`config.mk`:
```
export PLATFORM = asap7
export DESIGN_NAME = uart_rx_flat
export DESIGN_NICKNAME = d
export VERILOG_FILES = /design/src/rtl/uart_pkg.sv /design/src/rtl/uart_rx_if.sv /design/src/rtl/uart_sync2.sv /design/src/rtl/uart_rx.sv /design/src/flat_wrapper.sv
export SDC_FILE = /design/constraint.sdc
export NUM_CORES = 1
export LEC_CHECK = 0
export ABC_CLOCK_PERIOD_IN_PS = 570
export BUFFER_PORTS_ARGS = -buffer_cell BUFx4_ASAP7_75t_R
export CAP_MARGIN = 20
export CORE_MARGIN = 2
export CORE_UTILIZATION = 60
export CORNER = WC
export CTS_BUF_LIST = BUFx2_ASAP7_75t_R
export DETAILED_ROUTE_END_ITERATION = 10
export HOLD_SLACK_MARGIN = 15.0
export PLACE_DENSITY = 0.82
export SLEW_MARGIN = 15
export SYNTH_ARGS = -nofsm -noshare
export SYNTH_HDL_FRONTEND = slang
export SYNTH_HIERARCHICAL = 1
export SYNTH_MINIMUM_KEEP_SIZE = 0
export SYNTH_SLANG_ARGS = --single-unit
```
`constraint.sdc`:
```
# times in ps, capacitances in fF
create_clock -name clk -period 570 [get_ports clk]
set_input_delay 57 -clock clk [delete_from_list [all_inputs] [get_ports clk]]
set_output_delay 57 -clock clk [all_outputs]
set_load 2 [all_outputs]
```
`src/rtl/uart_pkg.sv`:
```
// Shared UART definitions: receiver FSM state encoding and default frame geometry.
// Used by both the receiver and the transmitter.
package uart_pkg;

  localparam int UART_OVERSAMPLE = 16;
  localparam int UART_DATA_BITS  = 8;

  typedef enum logic [2:0] {
    ST_IDLE  = 3'd0,
    ST_START = 3'd1,
    ST_DATA  = 3'd2,
    ST_STOP  = 3'd3,
    ST_BRK   = 3'd4
  } uart_rx_state_e;

endpackage

```
`src/rtl/uart_rx_if.sv`:
```
// Receive-side consumer handshake: holding register, status flags and read acknowledge.
interface uart_rx_if
  import uart_pkg::*;
#(
  parameter int DATA_BITS = UART_DATA_BITS
) ();

  logic [DATA_BITS-1:0] rx_data;
  logic                 rx_valid;
  logic                 frame_err;
  logic                 overrun;
  logic                 busy;
  logic                 rd_ack;

  modport master (
    output rx_data, rx_valid, frame_err, overrun, busy,
    input  rd_ack
  );

  modport slave (
    input  rx_data, rx_valid, frame_err, overrun, busy,
    output rd_ack
  );

endinterface

```
`src/rtl/uart_sync2.sv`:
```
// Two-flop synchronizer for an asynchronous single-bit input; resets to RESET_VAL.
module uart_sync2 #(
  parameter logic RESET_VAL = 1'b1
) (
  input  logic clk,
  input  logic rst,
  input  logic d,
  output logic q
);

  logic meta_r;
  logic sync_r;

  // synchronizer flop pair
  always_ff @(posedge clk) begin
    if (rst) begin
      meta_r <= RESET_VAL;
      sync_r <= RESET_VAL;
    end else begin
      meta_r <= d;
      sync_r <= meta_r;
    end
  end

  assign q = sync_r;

endmodule

```
`src/rtl/uart_rx.sv`:
```
// UART receiver: oversampled start validation, mid-bit data sampling LSB first,
// stop-bit check, and a valid/ack holding register with overrun and framing flags.
module uart_rx
  import uart_pkg::*;
#(
  parameter int OVERSAMPLE = UART_OVERSAMPLE,
  parameter int DATA_BITS  = UART_DATA_BITS
) (
  input  logic     clk,
  input  logic     rst,
  input  logic     rxd,
  input  logic     sample_tick,
  uart_rx_if.master rx_if
);

  localparam int OS_W = $clog2(OVERSAMPLE);
  localparam int BC_W = $clog2(DATA_BITS + 1);

  localparam logic [OS_W-1:0] OS_HALF  = OS_W'(OVERSAMPLE / 2 - 1);
  localparam logic [OS_W-1:0] OS_LAST  = OS_W'(OVERSAMPLE - 1);
  localparam logic [OS_W-1:0] OS_ZERO  = {OS_W{1'b0}};
  localparam logic [OS_W-1:0] OS_ONE   = OS_W'(1);
  localparam logic [BC_W-1:0] BC_LAST  = BC_W'(DATA_BITS - 1);
  localparam logic [BC_W-1:0] BC_ZERO  = {BC_W{1'b0}};
  localparam logic [BC_W-1:0] BC_ONE   = BC_W'(1);

  uart_rx_state_e       state_r, state_nxt_s;
  logic [OS_W-1:0]      os_cnt_r, os_cnt_nxt_s;
  logic [BC_W-1:0]      bit_cnt_r, bit_cnt_nxt_s;
  logic [DATA_BITS-1:0] shreg_r, shreg_nxt_s;
  logic                 deliver_s;
  logic                 ferr_s;
  logic                 rxd_s;

  logic [DATA_BITS-1:0] rx_data_r;
  logic                 rx_valid_r;
  logic                 frame_err_r;
  logic                 overrun_r;
  logic                 busy_r;

  uart_sync2 #(.RESET_VAL(1'b1)) u_sync (
    .clk (clk),
    .rst (rst),
    .d   (rxd),
    .q   (rxd_s)
  );

  // FSM state and datapath registers
  always_ff @(posedge clk) begin
    if (rst) begin
      state_r   <= ST_IDLE;
      os_cnt_r  <= OS_ZERO;
      bit_cnt_r <= BC_ZERO;
      shreg_r   <= {DATA_BITS{1'b0}};
    end else begin
      state_r   <= state_nxt_s;
      os_cnt_r  <= os_cnt_nxt_s;
      bit_cnt_r <= bit_cnt_nxt_s;
      shreg_r   <= shreg_nxt_s;
    end
  end

  // next-state decode, evaluated only on sample ticks
  always_comb begin
    state_nxt_s = state_r;
    if (sample_tick) begin
      case (state_r)
        ST_IDLE:  state_nxt_s = rxd_s ? ST_IDLE : ST_START;
        ST_START: begin
          if (os_cnt_r == OS_HALF) state_nxt_s = rxd_s ? ST_IDLE : ST_DATA;
          else                     state_nxt_s = ST_START;
        end
        ST_DATA: begin
          if (os_cnt_r == OS_LAST && bit_cnt_r == BC_LAST) state_nxt_s = ST_STOP;
          else                                              state_nxt_s = ST_DATA;
        end
        ST_STOP: begin
          if (os_cnt_r == OS_LAST) state_nxt_s = rxd_s ? ST_IDLE : ST_BRK;
          else                     state_nxt_s = ST_STOP;
        end
        // a held-low line must return high before a new start can arm
        ST_BRK:   state_nxt_s = rxd_s ? ST_IDLE : ST_BRK;
        default:  state_nxt_s = ST_IDLE;
      endcase
    end else begin
      state_nxt_s = state_r;
    end
  end

  // counters, shifter and per-frame events
  always_comb begin
    os_cnt_nxt_s  = os_cnt_r;
    bit_cnt_nxt_s = bit_cnt_r;
    shreg_nxt_s   = shreg_r;
    deliver_s     = 1'b0;
    ferr_s        = 1'b0;
    if (sample_tick) begin
      case (state_r)
        ST_IDLE: begin
          os_cnt_nxt_s  = OS_ZERO;
          bit_cnt_nxt_s = BC_ZERO;
        end
        ST_START: begin
          if (os_cnt_r == OS_HALF) begin
            os_cnt_nxt_s  = OS_ZERO;
            bit_cnt_nxt_s = BC_ZERO;
          end else begin
            os_cnt_nxt_s  = os_cnt_r + OS_ONE;
          end
        end
        ST_DATA: begin
          if (os_cnt_r == OS_LAST) begin
            shreg_nxt_s   = {rxd_s, shreg_r[DATA_BITS-1:1]};
            os_cnt_nxt_s  = OS_ZERO;
            bit_cnt_nxt_s = bit_cnt_r + BC_ONE;
          end else begin
            os_cnt_nxt_s  = os_cnt_r + OS_ONE;
          end
        end
        ST_STOP: begin
          if (os_cnt_r == OS_LAST) begin
            os_cnt_nxt_s = OS_ZERO;
            if (rxd_s) deliver_s = 1'b1;
            else       ferr_s    = 1'b1;
          end else begin
            os_cnt_nxt_s = os_cnt_r + OS_ONE;
          end
        end
        ST_BRK: begin
          os_cnt_nxt_s = OS_ZERO;
        end
        default: begin
          os_cnt_nxt_s  = OS_ZERO;
          bit_cnt_nxt_s = BC_ZERO;
        end
      endcase
    end else begin
      os_cnt_nxt_s = os_cnt_r;
    end
  end

  // output holding register and status flags
  always_ff @(posedge clk) begin
    if (rst) begin
      rx_data_r   <= {DATA_BITS{1'b0}};
      rx_valid_r  <= 1'b0;
      frame_err_r <= 1'b0;
      overrun_r   <= 1'b0;
      busy_r      <= 1'b0;
    end else begin
      frame_err_r <= ferr_s;
      busy_r      <= (state_nxt_s != ST_IDLE);
      if (deliver_s) begin
        rx_data_r  <= shreg_r;
        rx_valid_r <= 1'b1;
        // an ack in the same clock consumes the old byte, so no overrun
        overrun_r  <= rx_valid_r & ~rx_if.rd_ack;
      end else if (rx_if.rd_ack && rx_valid_r) begin
        rx_valid_r <= 1'b0;
        overrun_r  <= 1'b0;
      end else begin
        rx_valid_r <= rx_valid_r;
        overrun_r  <= overrun_r;
      end
    end
  end

  assign rx_if.rx_data   = rx_data_r;
  assign rx_if.rx_valid  = rx_valid_r;
  assign rx_if.frame_err = frame_err_r;
  assign rx_if.overrun   = overrun_r;
  assign rx_if.busy      = busy_r;

endmodule
```
`src/flat_wrapper.sv`:
```
// flat-port wrapper written by rule: the top's interface ports become plain ports
module uart_rx_flat import uart_pkg::*;
#(
  parameter int OVERSAMPLE = UART_OVERSAMPLE,
  parameter int DATA_BITS  = UART_DATA_BITS
)
  (clk, rst, rxd, sample_tick, rx_if_rx_data, rx_if_rx_valid, rx_if_frame_err, rx_if_overrun, rx_if_busy, rx_if_rd_ack);
  uart_rx_if #(.DATA_BITS(DATA_BITS)) rx_if_i ();
  input  logic clk;
  input  logic rst;
  input  logic rxd;
  input  logic sample_tick;
  output wire logic [$bits(rx_if_i.rx_data)-1:0] rx_if_rx_data;
  output wire logic [$bits(rx_if_i.rx_valid)-1:0] rx_if_rx_valid;
  output wire logic [$bits(rx_if_i.frame_err)-1:0] rx_if_frame_err;
  output wire logic [$bits(rx_if_i.overrun)-1:0] rx_if_overrun;
  output wire logic [$bits(rx_if_i.busy)-1:0] rx_if_busy;
  input wire logic [$bits(rx_if_i.rd_ack)-1:0] rx_if_rd_ack;
  assign rx_if_rx_data = rx_if_i.rx_data;
  assign rx_if_rx_valid = rx_if_i.rx_valid;
  assign rx_if_frame_err = rx_if_i.frame_err;
  assign rx_if_overrun = rx_if_i.overrun;
  assign rx_if_busy = rx_if_i.busy;
  assign rx_if_i.rd_ack = rx_if_rd_ack;
  uart_rx #(.OVERSAMPLE(OVERSAMPLE), .DATA_BITS(DATA_BITS)) u_core (.clk(clk), .rst(rst), .rxd(rxd), .sample_tick(sample_tick), .rx_if(rx_if_i));
endmodule
```
`asap7_excerpts/config.mk`:
```
# Excerpt of asap7/config.mk
# A value set with ?= is a default, which the design's own settings replace.
export DONT_USE_CELLS          = *x1p*_ASAP7* *xp*_ASAP7*
export DONT_USE_CELLS          += SDF* ICG*
export IO_PLACER_H             ?= M4
export IO_PLACER_V             ?= M5
export PLACE_DENSITY ?= 0.60
export MIN_ROUTING_LAYER       ?= M2
export MIN_CLK_ROUTING_LAYER   ?= M4
export MAX_ROUTING_LAYER       ?= M7
```
`asap7_excerpts/tech.lef`:
```
# Excerpt of asap7/lef/asap7_tech_1x_201209.lef
LAYER M2
  TYPE ROUTING ;
  DIRECTION HORIZONTAL ;
  WIDTH 0.018 ;
  PITCH 0.045 0.036 ;
END M2
LAYER M3
  TYPE ROUTING ;
  DIRECTION VERTICAL ;
  PITCH 0.036 ;
  WIDTH 0.018 ;
END M3
LAYER M4
  TYPE ROUTING ;
  DIRECTION HORIZONTAL ;
  PITCH 0.048 ;
  WIDTH 0.024 ;
END M4
LAYER M5
  TYPE ROUTING ;
  DIRECTION VERTICAL ;
  PITCH 0.048 ;
  WIDTH 0.024 ;
END M5
LAYER M6
  TYPE ROUTING ;
  DIRECTION HORIZONTAL ;
  PITCH 0.064 ;
  WIDTH 0.032 ;
END M6
LAYER M7
  TYPE ROUTING ;
  DIRECTION VERTICAL ;
  PITCH 0.064 ;
  WIDTH 0.032 ;
  TYPE ROUTING ;
  DIRECTION VERTICAL ;
END M7
# Excerpt of asap7/lef/asap7sc7p5t_28_R_1x_220121a.lef
SITE asap7sc7p5t
  CLASS CORE ;
  SIZE 0.054 BY 0.270 ;
END asap7sc7p5t
```
`asap7_excerpts/setRC.tcl`:
```
# Excerpt of asap7/setRC.tcl
# Resistance in kohm and capacitance in fF, per um of wire. Final timing uses extracted values instead.
set_layer_rc -layer M2 -resistance 4.62311E-02 -capacitance 1.84542E-01
set_layer_rc -layer M3 -resistance 3.63251E-02 -capacitance 1.53955E-01
set_layer_rc -layer M4 -resistance 2.03083E-02 -capacitance 1.89434E-01
set_layer_rc -layer M5 -resistance 1.93005E-02 -capacitance 1.71593E-01
set_layer_rc -layer M6 -resistance 1.18619E-02 -capacitance 1.76146E-01
set_layer_rc -layer M7 -resistance 1.25311E-02 -capacitance 1.47030E-01
set_wire_rc -signal -resistance 3.23151E-02 -capacitance 1.73323E-01
set_wire_rc -clock -resistance 5.13971E-02 -capacitance 1.44549E-01
```
`asap7_excerpts/cells.lib`:
```
/* An excerpt, not the whole library; the values are those that the flow read. It holds, for a
   selection of cell families, the type with the most instances after synthesis of run 1. It also
   covers part of the worst setup path after synthesis of run 1. Some of that path's arcs have their
   delay table, with only the index points near the path's slews and loads. Where several tables fit
   an arc's edges, the slowest sets its delay; tables that set no delay on this path are left out.
   Further tables are examples, with their first few index points only. All files have the units and
   conditions of the first. Other cells, attributes and tables are omitted. */
/* asap7/lib/NLDM/asap7sc7p5t_INVBUF_RVT_SS_nldm_220122.lib.gz */
library (asap7sc7p5t_INVBUF_RVT_SS_nldm_211120) {
  delay_model : table_lookup;
  capacitive_load_unit (1,ff);
  leakage_power_unit : "1pW";
  time_unit : "1ps";
  voltage_unit : "1V";
  nom_temperature : 100;
  nom_voltage : 0.63;
  operating_conditions (PVT_0P63V_100C) {
    process : 1;
    temperature : 100;
    voltage : 0.63;
  }
  lu_table_template (delay_template_7x7_x1) {
    variable_1 : input_net_transition;
    variable_2 : total_output_net_capacitance;
  }
  cell (BUFx6f_ASAP7_75t_R) {
    area : 0.1458;
    pin (Y) {
      direction : output;
      function : "A";
      timing () {
        related_pin : "A";
        timing_sense : positive_unate;
        timing_type : combinational;
        cell_fall (delay_template_7x7_x1) {
          index_1 ("20, 40");
          index_2 ("5.76, 11.52");
          values ( \
            "32.1925, 37.8381", \
            "39.0962, 44.7122" \
          );
        }
      }
    }
    pin (A) {
      direction : input;
      capacitance : 1.11924;
    }
  }
  cell (INVx1_ASAP7_75t_R) {
    area : 0.04374;
    leakage_power () {
      value : 707.158;
    }
    pin (Y) {
      direction : output;
      function : "!A";
      timing () {
        related_pin : "A";
        timing_sense : negative_unate;
        timing_type : combinational;
        cell_rise (delay_template_7x7_x1) {
          index_1 ("20, 40, 80, 160");
          index_2 ("1.44, 2.88, 5.76");
          values ( \
            "20.0288, 29.3156, 47.7034", \
            "26.8262, 36.9058, 55.3468", \
            "36.0015, 49.924, 70.5385", \
            "47.861, 67.3146, 96.2208" \
          );
        }
      }
    }
    pin (A) {
      direction : input;
      capacitance : 0.578766;
    }
  }
}
/* asap7/lib/NLDM/asap7sc7p5t_OA_RVT_SS_nldm_211120.lib.gz */
library (asap7sc7p5t_OA_RVT_SS_nldm_211120) {
  lu_table_template (delay_template_7x7_x1) {
    variable_1 : input_net_transition;
    variable_2 : total_output_net_capacitance;
  }
  cell (OA211x2_ASAP7_75t_R) {
    area : 0.11664;
    pin (Y) {
      direction : output;
      function : "(A1 * B * C) + (A2 * B * C)";
      timing () {
        related_pin : "B";
        timing_sense : positive_unate;
        timing_type : combinational;
        when : "(A1 * !A2 * C)";
        cell_rise (delay_template_7x7_x1) {
          index_1 ("10, 20, 40, 80");
          index_2 ("1.44, 2.88");
          values ( \
            "40.259, 46.7814", \
            "42.9015, 49.4173", \
            "48.0849, 54.5806", \
            "56.939, 63.5229" \
          );
        }
      }
    }
    pin (A1) {
      direction : input;
      capacitance : 0.452518;
    }
    pin (A2) {
      direction : input;
      capacitance : 0.481403;
    }
    pin (B) {
      direction : input;
      capacitance : 0.364942;
    }
    pin (C) {
      direction : input;
      capacitance : 0.375156;
    }
  }
}
/* asap7/lib/NLDM/asap7sc7p5t_SEQ_RVT_SS_nldm_220123.lib */
library (asap7sc7p5t_SEQ_RVT_SS_nldm_220123) {
  lu_table_template (delay_template_7x7) {
    variable_1 : input_net_transition;
    variable_2 : total_output_net_capacitance;
  }
  power_lut_template (passive_power_template_7x1) {
    variable_1 : input_transition_time;
  }
  cell (DFFHQNx1_ASAP7_75t_R) {
    area : 0.2916;
    leakage_power () {
      value : 3148.24;
    }
    pin (QN) {
      direction : output;
      function : "IQN";
      timing () {
        related_pin : "CLK";
        timing_sense : non_unate;
        timing_type : rising_edge;
        cell_fall (delay_template_7x7) {
          index_1 ("5, 10, 20");
          index_2 ("2.88, 5.76");
          values ( \
            "90.3294, 109.369", \
            "92.1511, 111.196", \
            "95.7604, 114.813" \
          );
        }
      }
    }
    pin (CLK) {
      direction : input;
      capacitance : 0.446638;
      internal_power () {
        when : "(!D * !QN)";
        fall_power (passive_power_template_7x1) {
          index_1 ("5, 10, 20");
          values ( \
            "0.451302, 0.449199, 0.445102" \
          );
        }
      }
    }
    pin (D) {
      direction : input;
      capacitance : 0.524726;
    }
    ff (IQN,IQNN) {
      clocked_on : "CLK";
      next_state : "!D";
    }
  }
}
/* asap7/lib/NLDM/asap7sc7p5t_SIMPLE_RVT_SS_nldm_211120.lib.gz */
library (asap7sc7p5t_SIMPLE_RVT_SS_nldm_211120) {
  lu_table_template (delay_template_7x7_x1) {
    variable_1 : input_net_transition;
    variable_2 : total_output_net_capacitance;
  }
  cell (NAND2x1_ASAP7_75t_R) {
    area : 0.08748;
    leakage_power () {
      value : 1019.9;
    }
    pin (Y) {
      direction : output;
      function : "(!A) + (!B)";
      timing () {
        related_pin : "B";
        timing_sense : negative_unate;
        timing_type : combinational;
        cell_fall (delay_template_7x7_x1) {
          index_1 ("80, 160");
          index_2 ("0.72, 1.44, 2.88, 5.76");
          values ( \
            "22.5577, 29.4689, 40.4363, 56.6554", \
            "28.3729, 38.0318, 53.0942, 75.6394" \
          );
        }
      }
    }
    pin (A) {
      direction : input;
      capacitance : 0.924899;
    }
    pin (B) {
      direction : input;
      capacitance : 0.924444;
    }
  }
}
```
The excerpt's cells in the synthesized netlist of run 1
Cells by type: DFFHQNx1 (count 33, total area 9.623 um^2); INVx1 (count 30, total area 1.312 um^2); NAND2x1 (count 27, total area 2.362 um^2); OA211x2 (count 20, total area 2.333 um^2); BUFx6f (count 1, total area 0.146 um^2); other types (29) (count 81, total area 8.223 um^2); total (count 192, total area 23.999 um^2).

Worst setup path after synthesis of run 1, arc by arc
No wires, ideal clock.

Path kind: reg-to-reg. Clock arrival at the launching flip-flop: 0.0 ps.

Arc by arc: DFFHQNx1 (pins CLK->QN, edge in and out rise->fall, input transition 0.0 ps, fanout 6, output load 3.72 fF, arc delay 94.1 ps); INVx1 (pins A->Y, edge in and out fall->rise, input transition 62.7 ps, fanout 8, output load 4.90 fF, arc delay 58.1 ps); NAND2x1 (pins B->Y, edge in and out rise->fall, input transition 80.9 ps, fanout 3, output load 1.81 fF, arc delay 32.4 ps); OR4x1 (pins C->Y, edge in and out fall->fall, input transition 37.5 ps, fanout 1, output load 1.12 fF, arc delay 65.2 ps); BUFx6f (pins A->Y, edge in and out fall->fall, input transition 26.9 ps, fanout 6, output load 6.80 fF, arc delay 35.6 ps); BUFx12f (pins A->Y, edge in and out fall->fall, input transition 18.9 ps, fanout 10, output load 5.76 fF, arc delay 28.7 ps); NAND2x1 (pins B->Y, edge in and out fall->rise, input transition 12.8 ps, fanout 1, output load 0.36 fF, arc delay 12.5 ps); OA211x2 (pins B->Y, edge in and out rise->rise, input transition 23.3 ps, fanout 1, output load 0.59 fF, arc delay 39.9 ps); BUFx3 (pins A->Y, edge in and out rise->rise, input transition 16.7 ps, fanout 1, output load 0.52 fF, arc delay 23.5 ps).

Arrival time: 390.1 ps. Data required time: 542.7 ps. Setup slack: 152.6 ps.

==> results of run 1 <==
[through the flow]
stage          cells  cell area [um^2]  hold WS (ps)  utilization (%)
4_1_cts          233              25.2          27.0             67.7
2_1_floorplan    192              24.0          50.0                -
3_5_place_dp     225              24.6          75.8             66.2
3_3_place_gp     225              24.6          74.0             66.2
6_report         233              25.2          28.2             67.7
5_1_grt          233              25.2          21.3             67.7
[power groups by stage]
stage          sequential (W)  combinational (W)   clock, W
2_1_floorplan       0.0000575         0.00000620          0
3_3_place_gp        0.0000577         0.00000727          0
3_5_place_dp        0.0000578         0.00000739          0
4_1_cts             0.0000554         0.00000749  0.0000255
5_1_grt             0.0000555         0.00000784  0.0000272
6_report            0.0000554         0.00000750  0.0000250
[final cells by class]
cell class	instances	area, um^2	area share, %
multi-input combinational	101	10.7	42.5
clock buffer	5	0.365	1.45
inverter	31	1.37	5.44
sequential	33	9.62	38.2
clock inverter	2	0.131	0.521
tap	44	1.28	5.09
timing repair buffer	17	1.71	6.77
[logic make-up (layout without fill, tap and decap cells)]
kind of cell | after synthesis | count (layout) | share of synthesized area, %
buffers and inverters | 58 | 55 | 15.2
flip-flops | 33 | 33 | 40.1
XOR/XNOR | 1 | 1 | 0.668
AND/OR/NAND/NOR | 60 | 60 | 23.9
AO/OA/AOI/OAI | 40 | 40 | 20.0
[layer usage]
metal,vias up,wire length (um)
M1,614,-
M2,798,150
M3,68,178
M4,17,21
M5,0,9
M6,0,0
M7,-,0
[worst paths after layout]
path,to,slack (ps),depth (start not counted)
hold / removal,u_core/rx_if.rx_valid,28,3
setup / recovery,u_core/bit_cnt_r[3],122,5
setup reg to reg,u_core/bit_cnt_r[3],122,5
hold reg to reg,u_core/u_sync/q,74,1
[worst max-delay path, stage by stage, from the launching register on]
cell and delay (ps):
DFFHQNx1 112, INVx1 67, NAND2x1 37, OR4x1 125, OA21x2 64, AOI211x1 21
[registers in the layout, indices dropped and copies added, names as in the netlist]
signal and flops:
u_core/u_sync/meta_r 1, u_core/rx_if.busy 1, u_core/u_sync/q 1, u_core/shreg_r 8, u_core/rx_if.rx_data 8, u_core/state_r 3
u_core/rx_if.frame_err 1, u_core/rx_if.rx_valid 1, u_core/bit_cnt_r 4, u_core/rx_if.overrun 1, u_core/os_cnt_r 4
[synth_stat cells (3+ instances only)]
library cell	instances	area [um^2]
DFFHQNx1	33	9.62
AO21x1	4	0.350
BUFx2	21	1.53
NOR2x1	3	0.262
AOI21x1	3	0.350
OA21x2	7	0.714
OR4x1	4	0.408
AND3x1	7	0.612
BUFx3	4	0.350
OR3x1	4	0.350
AND4x1	3	0.306
INVx1	30	1.31
AND2x2	3	0.262
OA211x2	20	2.33
NAND2x1	27	2.36
[repair_timing]
action,CTS,global route
resized for setup,0,0
hold endpoints to repair,1,0
hold buffers,1,0
==> run metrics, run 1 <==
height of the die=10.3 um; Routed Antenna Nets=0; type of the most critical hold path=in2reg; power density over cell area=3490 mW/mm^2; H-tree levels=2; net load switching power=0.0000219 W; startpoint of the worst-slack reg-to-reg timing path=u_core/state_r[1]; most common cell after layout, fill and taps aside=DFFHQNx1; sequential share of the synthesized area=40.1%; Port Buffer Count=16; Post-Route WL=359 um; Total Neg Setup Slack=0 ps; switching power as a share of total power=24.9%; maximum number of pins on one net before global-route repair=25; number of global-route vias before repair=1,352; CP Data Required Time=623 ps; number of instances in the synthesized netlist=192; number of placement rows=22; global-route wire length before repair=593 um; type of element capturing the critical path=flop; max-slew violation count=0; routed vias=1,497; startpoint of the tightest hold check path=rx_if_rd_ack; setup slack after placement=129 ps; Max Freq=2230 MHz; number of distinct library cell variants in the gate-level netlist after synthesis=34; result of the run=finished clean; synth warn=34; Critical Path Source=u_core/state_r[1]; aggregate global routing overflow=0; worst path arrival time=501 ps; total DRC errors in the routed layout=0; Post-CTS Setup Repair Bufs=0; drt initial violations=30; share of cells above drive strength 1=33.3%; Setup crit start kind=flop; syn nets=197; unrepaired setup endpoints after global routing=no; clock transition at the register clock pins on the worst setup and hold paths after CTS=49 ps; main flop type after synthesis=DFFHQNx1; per-instance average area after synthesis=0.125 um^2; clock skew=8.14 ps; layout filler cell count=207; Slew Limit Headroom=35.5%; min cycle time layout=448 ps; Flop pwr share=63.0%; antenna fix cells=0; TritonCTS Buffers=5; layer carrying the most global-route usage=M2; post-detailed-route via-to-cell ratio=6.42; M3 track demand over resource in global routing=8.03%; M2 usage in global routing=8.82%; DIE WIDTH=10.3 um; root buffer cell=BUFx2; flop and latch count out of synthesis=33; kind of critical path=reg2reg; total internal power=0.0000657 W; HPWL reported at the end of detailed placement=271 um; final clock period utilization by the worst path=78.6%; Initial Util=64.5%; I/O pin cnt=17; share of total power in combinational logic=8.5%; clock tree sinks=33; CTS max path bufs=2; Worst Max-Slew Pin Slew=206 ps; signed area change from the synthesized netlist to the final layout=4.98%; drt pass-1 iters=4; Final GP Congestion=0.492; maximum fanout count along the critical path=15; Total Power Consumption=0.0000880 W; share of synthesized flip-flops with an asynchronous set or reset=0%; number of nets in the finished design=194; Lkg Pwr=331 nW; maximum capacitance violations=0; TritonCTS clock tree=built; placeable core region=37.2 um^2; Final Hold Violating Endpoints=0; M4 capacity usage during global routing=1.89%; clock power share=28.5%; total standard cell area after synthesis=24.0 um^2; wire length per cell after detailed routing=1.54 um; global routing usage summed across all routing layers=4.17%; DIE AREA=107 um^2; leading cell types in the layout, fill and taps excluded=33 x DFFHQNx1, 30 x INVx1, 27 x NAND2x1; worst ir drop on vdd=1.25 mV; Clk Latency, worst-skew pair=75 ps; post-layout worst setup margin=122 ps; count of final setup violators=0
Power figures use the tool's default switching activity.
==> run 2: changes to the inputs <==
ABC_CLOCK_PERIOD_IN_PS = 430   (was 570)
clock period = 430 ps   (was 570 ps; I/O delays follow)
==> run metrics, run 2 (synthesized netlist as in run 1, its figures left out) <==
result of the run=finished clean; Clk Latency, worst-skew pair=77 ps; H-tree levels=2; Final Core Density=69.7%; Port Buffer Count=16; antenna fix cells=0; number of nets in the finished design=203; DIE WIDTH=10.3 um; Worst Max-Slew Pin Slew=120 ps; worst ir drop on vdd=1.76 mV; maximum fanout count along the critical path=6; most common cell after layout, fill and taps aside=DFFHQNx1; Placed Instance Area=25.1 um^2; leading cell types in the layout, fill and taps excluded=33 x DFFHQNx1, 30 x INVx1, 27 x NAND2x1; global-route wire length before repair=636 um; Final GP Congestion=0.498; total M4 wirelength after detailed routing=28 um; Routed Antenna Nets=0; clock skew=7.25 ps; power density over cell area=4630 mW/mm^2; HPWL reported at the end of detailed placement=270 um; Lkg Pwr=344 nW; Max Freq=2430 MHz; Total Power Consumption=0.000120 W; root buffer cell=BUFx2; Post-Route WL=365 um; total DRC errors in the routed layout=0; maximum capacitance violations=0; clock transition at the register clock pins on the worst setup and hold paths after CTS=49 ps; kind of critical path=reg2reg; unrepaired setup endpoints after global routing=no; Slew Limit Headroom=62.5%; worst path arrival time=467 ps; layer carrying the most global-route usage=M2; min cycle time layout=411 ps; fin area=26.0 um^2; height of the die=10.3 um; M3 track demand over resource in global routing=8.22%; Total Neg Setup Slack=0 ps; Initial Util=64.5%; number of global-route vias before repair=1,468; global routing usage summed across all routing layers=4.43%; max-slew violation count=0; post-cts resize count=0; routed vias=1,514; aggregate global routing overflow=0; M4 capacity usage during global routing=2.27%; wire length per cell after detailed routing=1.50 um; drt initial violations=35; DIE AREA=107 um^2; M2 usage in global routing=9.53%; M2 WL=153 um; TritonCTS Buffers=5; number of placement rows=22; placeable core region=37.2 um^2; type of the most critical hold path=in2reg; post-detailed-route via-to-cell ratio=6.23; count of final setup violators=0; TritonCTS clock tree=built; Post-CTS Setup Repair Bufs=0; I/O pin cnt=17; clock tree sinks=33; wire length on M3=173 um; Setup crit start kind=flop; CP Data Required Time=486 ps; signed area change from the synthesized netlist to the final layout=8.14%; final clock period utilization by the worst path=95.6%; maximum number of pins on one net before global-route repair=18; drt pass-1 iters=4; Final Hold Violating Endpoints=0; share of cells above drive strength 1=36.7%; type of element capturing the critical path=flop; Hold-fix buffers, CTS=4; CTS max path bufs=2
## run 2: per-layer routing
layer / vias up / share of wire (%)
M7: - / 0
M6: 0 / 0
M5: 0 / 2.7
M4: 16 / 7.7
M3: 76 / 47
M2: 789 / 42
M1: 633 / -
## run 2: metrics by stage
step / std cells / worst slack [ps] / hold slack, ps
2_1_floorplan: 192 / 12.6 / 36.0
3_5_place_dp: 231 / 30.6 / 75.5
6_report: 243 / 19.1 / 22.5
3_3_place_gp: 231 / 41.5 / 74.3
4_1_cts: 243 / 20.7 / 19.7
5_1_grt: 243 / 11.9 / 17.6
## run 2: path summary, 6_finish.rpt
| check | startpoint | endpoint | slack (ps) | cells after the start |
|---|---|---|---|---|
| max | u_core/os_cnt_r[0] | u_core/bit_cnt_r[2] | 19 | 5 |
| min | sample_tick | u_core/os_cnt_r[2] | 23 | 3 |
| min reg2reg | u_core/u_sync/meta_r | u_core/u_sync/q | 74 | 1 |
| max reg2reg | u_core/os_cnt_r[0] | u_core/bit_cnt_r[2] | 19 | 5 |
## run 2: final cells by class
type | instances | area (um^2)
clock buffer | 6 | 0.437
clock inverter | 2 | 0.131
fill | 199 | 11.3
inverter | 31 | 1.37
multi-input combinational | 101 | 10.7
sequential | 33 | 9.62
tap | 44 | 1.28
timing repair buffer | 26 | 2.39
## run 2: power by group
part | switching, W | internal (W) | total (W)
clock network | 0.0000239 | 0.0000123 | 0.0000362
registers | 0.000000889 | 0.0000721 | 0.0000731
logic | 0.00000572 | 0.00000498 | 0.0000110
## run 2: worst max-delay path, stage by stage (launching register included)
cell      delay, ps
DFFHQNx1        115
NOR3x1           53
AND2x2           57
OA221x2          52
AND5x1           69
OA31x2           41
==> run 3: changes to the inputs <==
ABC_CLOCK_PERIOD_IN_PS = not set   (was 430)
CORE_UTILIZATION = 61   (was 60)
PLACE_DENSITY = 0.83   (was 0.82)
==> run metrics, run 3 (synthesized netlist as in run 1, its figures left out) <==
Worst Max-Slew Pin Slew=154 ps; number of global-route vias before repair=1,437; clock skew=7.46 ps; CP Data Required Time=487 ps; worst ir drop on vdd=1.78 mV; maximum number of pins on one net before global-route repair=18; Clk Latency, worst-skew pair=77 ps; FF-to-FF path depth=5; total DRC errors in the routed layout=0; slack of the worst reg-to-reg path=22 ps; worst path arrival time=465 ps; number of nets in the finished design=204; leading cell types in the layout, fill and taps excluded=33 x DFFHQNx1, 30 x INVx1, 27 x NAND2x1; post-detailed-route via-to-cell ratio=6.29; type of the most critical hold path=in2reg; TritonCTS clock tree=built; critical path's slowest cell=DFFHQNx1; antenna fix cells=0; count of final setup violators=0; placeable core region=36.9 um^2; Slew Limit Headroom=51.9%; type of element capturing the critical path=flop; Post-Route WL=383 um; Routed Antenna Nets=0; Final Hold Violating Endpoints=0; Placed Instance Area=25.2 um^2; total M4 wirelength after detailed routing=36 um; clock tree sinks=33; Post-CTS Setup Repair Bufs=0; wire length per cell after detailed routing=1.57 um; Setup crit start kind=flop; DIE WIDTH=10.3 um; final clock period utilization by the worst path=94.9%; M2 WL=147 um; kind of critical path=reg2reg; number of placement rows=22; most common cell after layout, fill and taps aside=DFFHQNx1; post-cts resize count=0; I/O pin cnt=17; global routing usage summed across all routing layers=4.53%; CP Cell Sequence=NOR3x1 -> AND2x2 -> OA221x2 -> AND5x1 -> OA31x2; share of cells above drive strength 1=37.0%; startpoint of the worst-slack reg-to-reg timing path=u_core/os_cnt_r[0]; wire length on M3=190 um; endpoint of the most critical register-to-register path=u_core/bit_cnt_r[2]; min cycle time layout=408 ps; routed vias=1,534; fin area=26.0 um^2; clock transition at the register clock pins on the worst setup and hold paths after CTS=48 ps; H-tree levels=2; drt pass-1 iters=3; DIE AREA=106 um^2; unrepaired setup endpoints after global routing=no; global-route wire length before repair=648 um; HPWL reported at the end of detailed placement=281 um; peak per-stage delay on the critical path=115 ps; number of instances on the worst hold path=3; height of the die=10.3 um; endpoint with the worst hold slack=u_core/os_cnt_r[2]; max-slew violation count=0; root buffer cell=BUFx2; signed area change from the synthesized netlist to the final layout=8.44%; Initial Util=65.1%; maximum fanout count along the critical path=6; power density over cell area=4630 mW/mm^2; drt initial violations=34; Final GP Congestion=0.493; CTS max path bufs=2; Lkg Pwr=345 nW; Max Freq=2450 MHz; startpoint of the tightest hold check path=sample_tick; TritonCTS Buffers=5; aggregate global routing overflow=0; result of the run=finished clean; Port Buffer Count=16; Total Neg Setup Slack=0 ps; maximum capacitance violations=0
## run 3: cell types whose count changed in the layout (fill, tap and decap cells not counted)
cell   previous run  this run
INVx4             0         1
INVx3             1         0
INVx2             2         3
## run 3: how the worst max path moves through the flow
stage	start	to	slack, ps	cells after the start
2_1_floorplan	u_core/state_r[1]	u_core/shreg_r[4]	13	8
5_1_grt	u_core/os_cnt_r[0]	u_core/bit_cnt_r[2]	11	5
3_3_place_gp	u_core/os_cnt_r[0]	u_core/bit_cnt_r[2]	41	5
3_5_place_dp	u_core/os_cnt_r[0]	u_core/bit_cnt_r[2]	30	5
6_report	u_core/os_cnt_r[0]	u_core/bit_cnt_r[2]	22	5
4_1_cts	u_core/os_cnt_r[0]	u_core/bit_cnt_r[2]	23	5
## run 3: metal layers
layer  vias to the layer above  global-route usage, %  part of all wire, %
M1                         635                      -                    -
M2                         804                   9.98                   38
M3                          82                   8.69                   50
M4                          13                   2.15                  9.4
M5                           0                   1.18                  2.1
M6                           0                      0                    0
M7                           -                      0                    0
## run 3: final cells by class
type,instances,area (um^2)
clock buffer,5,0.365
clock inverter,3,0.204
fill,216,10.9
inverter,31,1.37
multi-input combinational,101,10.7
sequential,33,9.62
tap,44,1.28
timing repair buffer,27,2.46
## run 3: critical path, delay by kind of cell, from the launching register on
family | cells | cell delay (ps)
AOI/OAI and AO/OA | 2 | 94
and+or+nand+nor | 3 | 178
DFF | 1 | 115
## run 3: where the power goes
group,internal (W),switching [W]
Combinational,0.00000509,0.00000571
Sequential,0.0000721,0.00000101
Clock,0.0000113,0.0000250
Total,0.0000885,0.0000318
## run 3: timing repair
| item | CTS | global route |
|---|---|---|
| endpoints found under the setup margin | 0 | 0 |
| hold endpoints to repair | 5 | 0 |
| hold buffers | 4 | 0 |
## run 3: through the flow
stage | hold slack, ps | utilization, % | setup slack (ps) | instances | total power, W
2_1_floorplan | 36.0 | - | 12.6 | 192 | 0.0000843
3_3_place_gp | 74.3 | 68.2 | 41.4 | 232 | 0.0000865
3_5_place_dp | 75.6 | 68.2 | 30.1 | 232 | 0.0000868
4_1_cts | 21.8 | 70.6 | 23.1 | 244 | 0.000121
5_1_grt | 20.3 | 70.6 | 10.9 | 244 | 0.000124
6_report | 24.8 | 70.6 | 21.7 | 244 | 0.000121
